File: src/rtl/convolution_3x3.sv
// Serial 3x3 convolution: one signed tap pair per clock, nine taps per window,
// plus a delayed upstream partial sum added into each window result.
module convolution_3x3 #(
    parameter int I_BW      = 19,
    parameter int O_BW      = 19,
    parameter int X_BW      = 8,
    parameter int W_BW      = 8,
    parameter int DFF_BW    = 19,
    parameter int DFF_TIMES = 27
) (
    input  logic                   i_clk,
    input  logic                   i_rst_n,
    input  logic signed [X_BW-1:0] i_x,
    input  logic signed [W_BW-1:0] i_w,
    input  logic signed [I_BW-1:0] i_psum,
    output logic signed [O_BW-1:0] o_y
);

    localparam int P_BW = X_BW + W_BW;

    logic        [3:0]        r_cnt;
    logic signed [O_BW-1:0]   r_acc;
    logic signed [O_BW-1:0]   r_y;
    logic signed [P_BW-1:0]   w_prod;
    logic signed [O_BW-1:0]   w_prod_ext;
    logic signed [O_BW-1:0]   w_base;
    logic signed [O_BW-1:0]   w_sum;
    logic signed [O_BW-1:0]   w_psum_d;

    assign w_prod     = i_x * i_w;
    assign w_prod_ext = O_BW'(w_prod);
    // Tap 0 ignores the stale accumulator so every window starts fresh.
    assign w_base     = (r_cnt == 4'd0) ? '0 : r_acc;
    assign w_sum      = w_base + w_prod_ext;

    genvar g;
    generate
        for (g = 0; g < DFF_TIMES; g++) begin : g_dff
            logic signed [DFF_BW-1:0] r_q;
            if (g == 0) begin : g_head
                always_ff @(posedge i_clk or negedge i_rst_n) begin
                    if (!i_rst_n) begin
                        r_q <= '0;
                    end else begin
                        r_q <= DFF_BW'(i_psum);
                    end
                end
            end else begin : g_body
                always_ff @(posedge i_clk or negedge i_rst_n) begin
                    if (!i_rst_n) begin
                        r_q <= '0;
                    end else begin
                        r_q <= g_dff[g-1].r_q;
                    end
                end
            end
        end
    endgenerate

    assign w_psum_d = O_BW'(g_dff[DFF_TIMES-1].r_q);

    always_ff @(posedge i_clk or negedge i_rst_n) begin
        if (!i_rst_n) begin
            r_cnt <= '0;
            r_acc <= '0;
            r_y   <= '0;
        end else if (r_cnt == 4'd8) begin
            r_y   <= w_sum + w_psum_d;
            r_acc <= '0;
            r_cnt <= '0;
        end else begin
            r_acc <= w_sum;
            r_cnt <= r_cnt + 4'd1;
        end
    end

    assign o_y = r_y;

endmodule

File: config.mk
export PLATFORM = ihp-sg13g2
export DESIGN_NAME = convolution_3x3
export DESIGN_NICKNAME = d
export VERILOG_FILES = /design/src/rtl/convolution_3x3.sv
export SDC_FILE = /design/constraint.sdc
export NUM_CORES = 1
export LEC_CHECK = 0
export ABC_AREA = 1
export BUFFER_PORTS_ARGS = -buffer_cell sg13g2_buf_2
export CORE_MARGIN = 25
export CORE_UTILIZATION = 50
export CTS_CLUSTER_DIAMETER = 100
export DETAILED_ROUTE_END_ITERATION = 16
export HOLD_SLACK_MARGIN = 0.15
export PLACE_DENSITY_LB_ADDON = 0.1
export SYNTH_ARGS = -nofsm -noshare
export SYNTH_HDL_FRONTEND = slang
export SYNTH_SLANG_ARGS = --single-unit
File: constraint.sdc
create_clock -name i_clk -period 4.3 [get_ports i_clk]
set_clock_uncertainty 0.1 [all_clocks]
set_input_delay 0.86 -clock i_clk [delete_from_list [all_inputs] [get_ports i_clk]]
set_output_delay 0.86 -clock i_clk [all_outputs]
set_load 0.01 [all_outputs]
==> run metrics <==
drt pass-1 iters 5; WS Path Type input pin to flop; relative slew slack 87.0%; Compound-Gate Fraction of Synth Area 3.29%; commonest cells after routing, fill and taps aside dfrbpq_1 (555), dlygate4sd3_1 (494), nand2_1 (172); TritonCTS buffer count 87; initial core utilization 50.8%; WL/cell 23.1 um; Worst Hold Launch r_cnt[0]$_DFF_PN0_; Port Buffers 55; unrepaired setup endpoints after global routing no; DRC Markers 0; Mapped Area 35,900 sq um; max-fanout violation count 1; multiplexer share of the synthesized area 0%; number of post-CTS setup repair buffers 0; Hold WS 0.186 ns; synthesized-area fraction occupied by xor and xnor cells 7.48%; CTS tree done; clock tree buffer depth 3; clock-pin slew on the worst setup and hold paths 0.02 ns; Final Hold Fails 0; fmax 0.259 GHz; WHS Endpoint r_cnt[0]$_DFF_PN0_; Post-Synthesis Cells 1,459; filler cell count 2,750; I/O pin count 56; die area 101,000 sq um; routed wire length 51,100 um; crit share post-route 89.9%; CTS sink cnt 555; status complete, but fails checks; vias in the first global route 12.3k; vias per cell 5.41; Synth area leaders dfrbpq_1 (76%), xnor2_1 (4.5%), nand2_1 (3.5%), xor2_1 (3.0%), nor2_1 (2.1%); Max Transition Viols Final 0; CP Launch Type input pin; max-cap viol count 0; Yosys top cell area share 75.7%; r2r startpoint r_cnt[2]$_DFF_PN0_; initial antenna violation count 0; critical path's largest stage delay 0.28 ns; CORE AREA 70,700 sq um; global placement routability congestion 0.470; Worst Reg-to-Reg Cells 37; crit end category flop; Ys Warns 1; hold path depth 1; Worst R2R End o_y[18]$_DFFE_PN0P_; Slew @ Worst Pin 0.326 ns; register area share after synthesis 75.7%; worst skew pair latency 0.40 ns; post-CTS sizing 0; grt ovf 0; Antenna Nets Post-Route 0; die height 318 um; share of layout cells above drive strength 1 9.37%; first-pass GRT wire length 77,100 um; H-tree depth 4; Finish-stage setup viols 0; CP max-delay cell o21ai_1; R2R setup slack 0.59 ns; Min-Delay Path Class flop to flop; diodes inserted 0; area leader, netlist dfrbpq_1; failing checks max-fanout violations; Die X-Extent 318 um; drt first-iter violations 463; syn nets 1,496; GRT Total Usage 6.07%; Syn Area/Cell 24.6 sq um; largest family of logic cells by synthesized area simple AND/OR/NAND/NOR gates; DP Wirelength 27,500 um; most common cell after layout, fill and taps aside dfrbpq_1; unique cell type count in the Yosys netlist 29; largest fanout on the critical path 7; Synth Register Bits 555; largest net degree at the start of global routing 17; Arr. time, crit path 4.04 ns; Simple-Gate Fraction of Synth Area 11.0%; number of well taps 0; Critical Path RT 4.48 ns; Vias 12.0k; NumNets Final 2,236; clk root buf buf_8; Tmin final 3.86 ns; area grow syn2layout 37.6%; standard-cell rows 70
[layout make-up]
class / count / area (sq um) / share of cell area (%)
inverter: 89 / 488 / 0.987
clock inverter: 1 / 7.26 / 0.0147
multi-input combinational: 783 / 7800 / 15.8
timing repair buffer: 683 / 9540 / 19.3
clock buffer: 98 / 4400 / 8.90
sequential: 555 / 27200 / 55.0
[repair_timing]
item,CTS,global route
endpoints found under the hold margin,494,150
endpoints found under the setup margin,0,1
hold buffers,344,150
[sequential cells by signal, summed over array words and instances (netlist names)]
register,flops
g_dff.r_q,513
o_y,19
r_acc,19
r_cnt,4
[synthesized netlist by cell type]
master      n
buf_4       9
nand3b_1    4
nand2b_1   24
nor2_1    102
inv_1      87
buf_1      12
and2_1     18
nor2b_2     3
or2_1       5
nand3_1    64
buf_8       8
nand2_1   172
dfrbpq_1  555
nor2b_1    30
nand4_1     1
xnor2_1   112
nand2_2    39
xor2_1     73
nor3_1      8
nand2b_2    1
a21oi_1    68
o21ai_1    32
and3_1      1
a21oi_2     1
nor2_2      4
a21o_1     18
buf_2       3
a22oi_1     3
inv_2       2
[cells by family after synthesis]
family	count (synthesis)
simple gates	476
compound gates	122
xor+xnor	185
flops	555
buf+inv	121
[metrics by stage]
step | util, % | setup slack (ns) | cell area [sq um] | std cells | setup TNS (ns)
final | 69.9 | 0.435 | 49400 | 2209 | 0
after global routing | 69.9 | 0.00360 | 49400 | 2209 | 0
after CTS | 66.4 | 0.405 | 47000 | 2059 | 0
after detailed placement | 52.2 | -0.00807 | 37000 | 1616 | -0.0150
after global placement | 52.2 | 0.108 | 37000 | 1616 | 0
after floorplan | - | 0.438 | 35900 | 1459 | 0
[per-layer routing]
metal   track usage [%]  part of all wire, %  vias to the layer above  routed length, um
Metal5                0                    0                        -                  0
Metal4                0                  1.3                        0                674
Metal3             8.95                   38                       84              19400
Metal2             16.0                   61                     5289              31000
Metal1                -                    -                     6579                  -
[worst max-delay path: cells and delay by family]
kind / cells / cell delay (ns)
compound gates: 3 / 0.44
xor+xnor: 7 / 1.04
buf+inv: 5 / 0.40
simple gates: 17 / 1.30
[worst max path at each step]
stage | startpoint | end
final | i_w[0] | o_y[17]$_DFFE_PN0P_
after global routing | i_x[1] | o_y[17]$_DFFE_PN0P_
after CTS | i_w[0] | o_y[18]$_DFFE_PN0P_
after detailed placement | i_w[0] | o_y[17]$_DFFE_PN0P_
after global placement | i_x[3] | o_y[18]$_DFFE_PN0P_
after floorplan | i_w[1] | o_y[18]$_DFFE_PN0P_
Power is not shown: default switching activity piles up to over one toggle a cycle in this logic, so the estimate is an artifact.
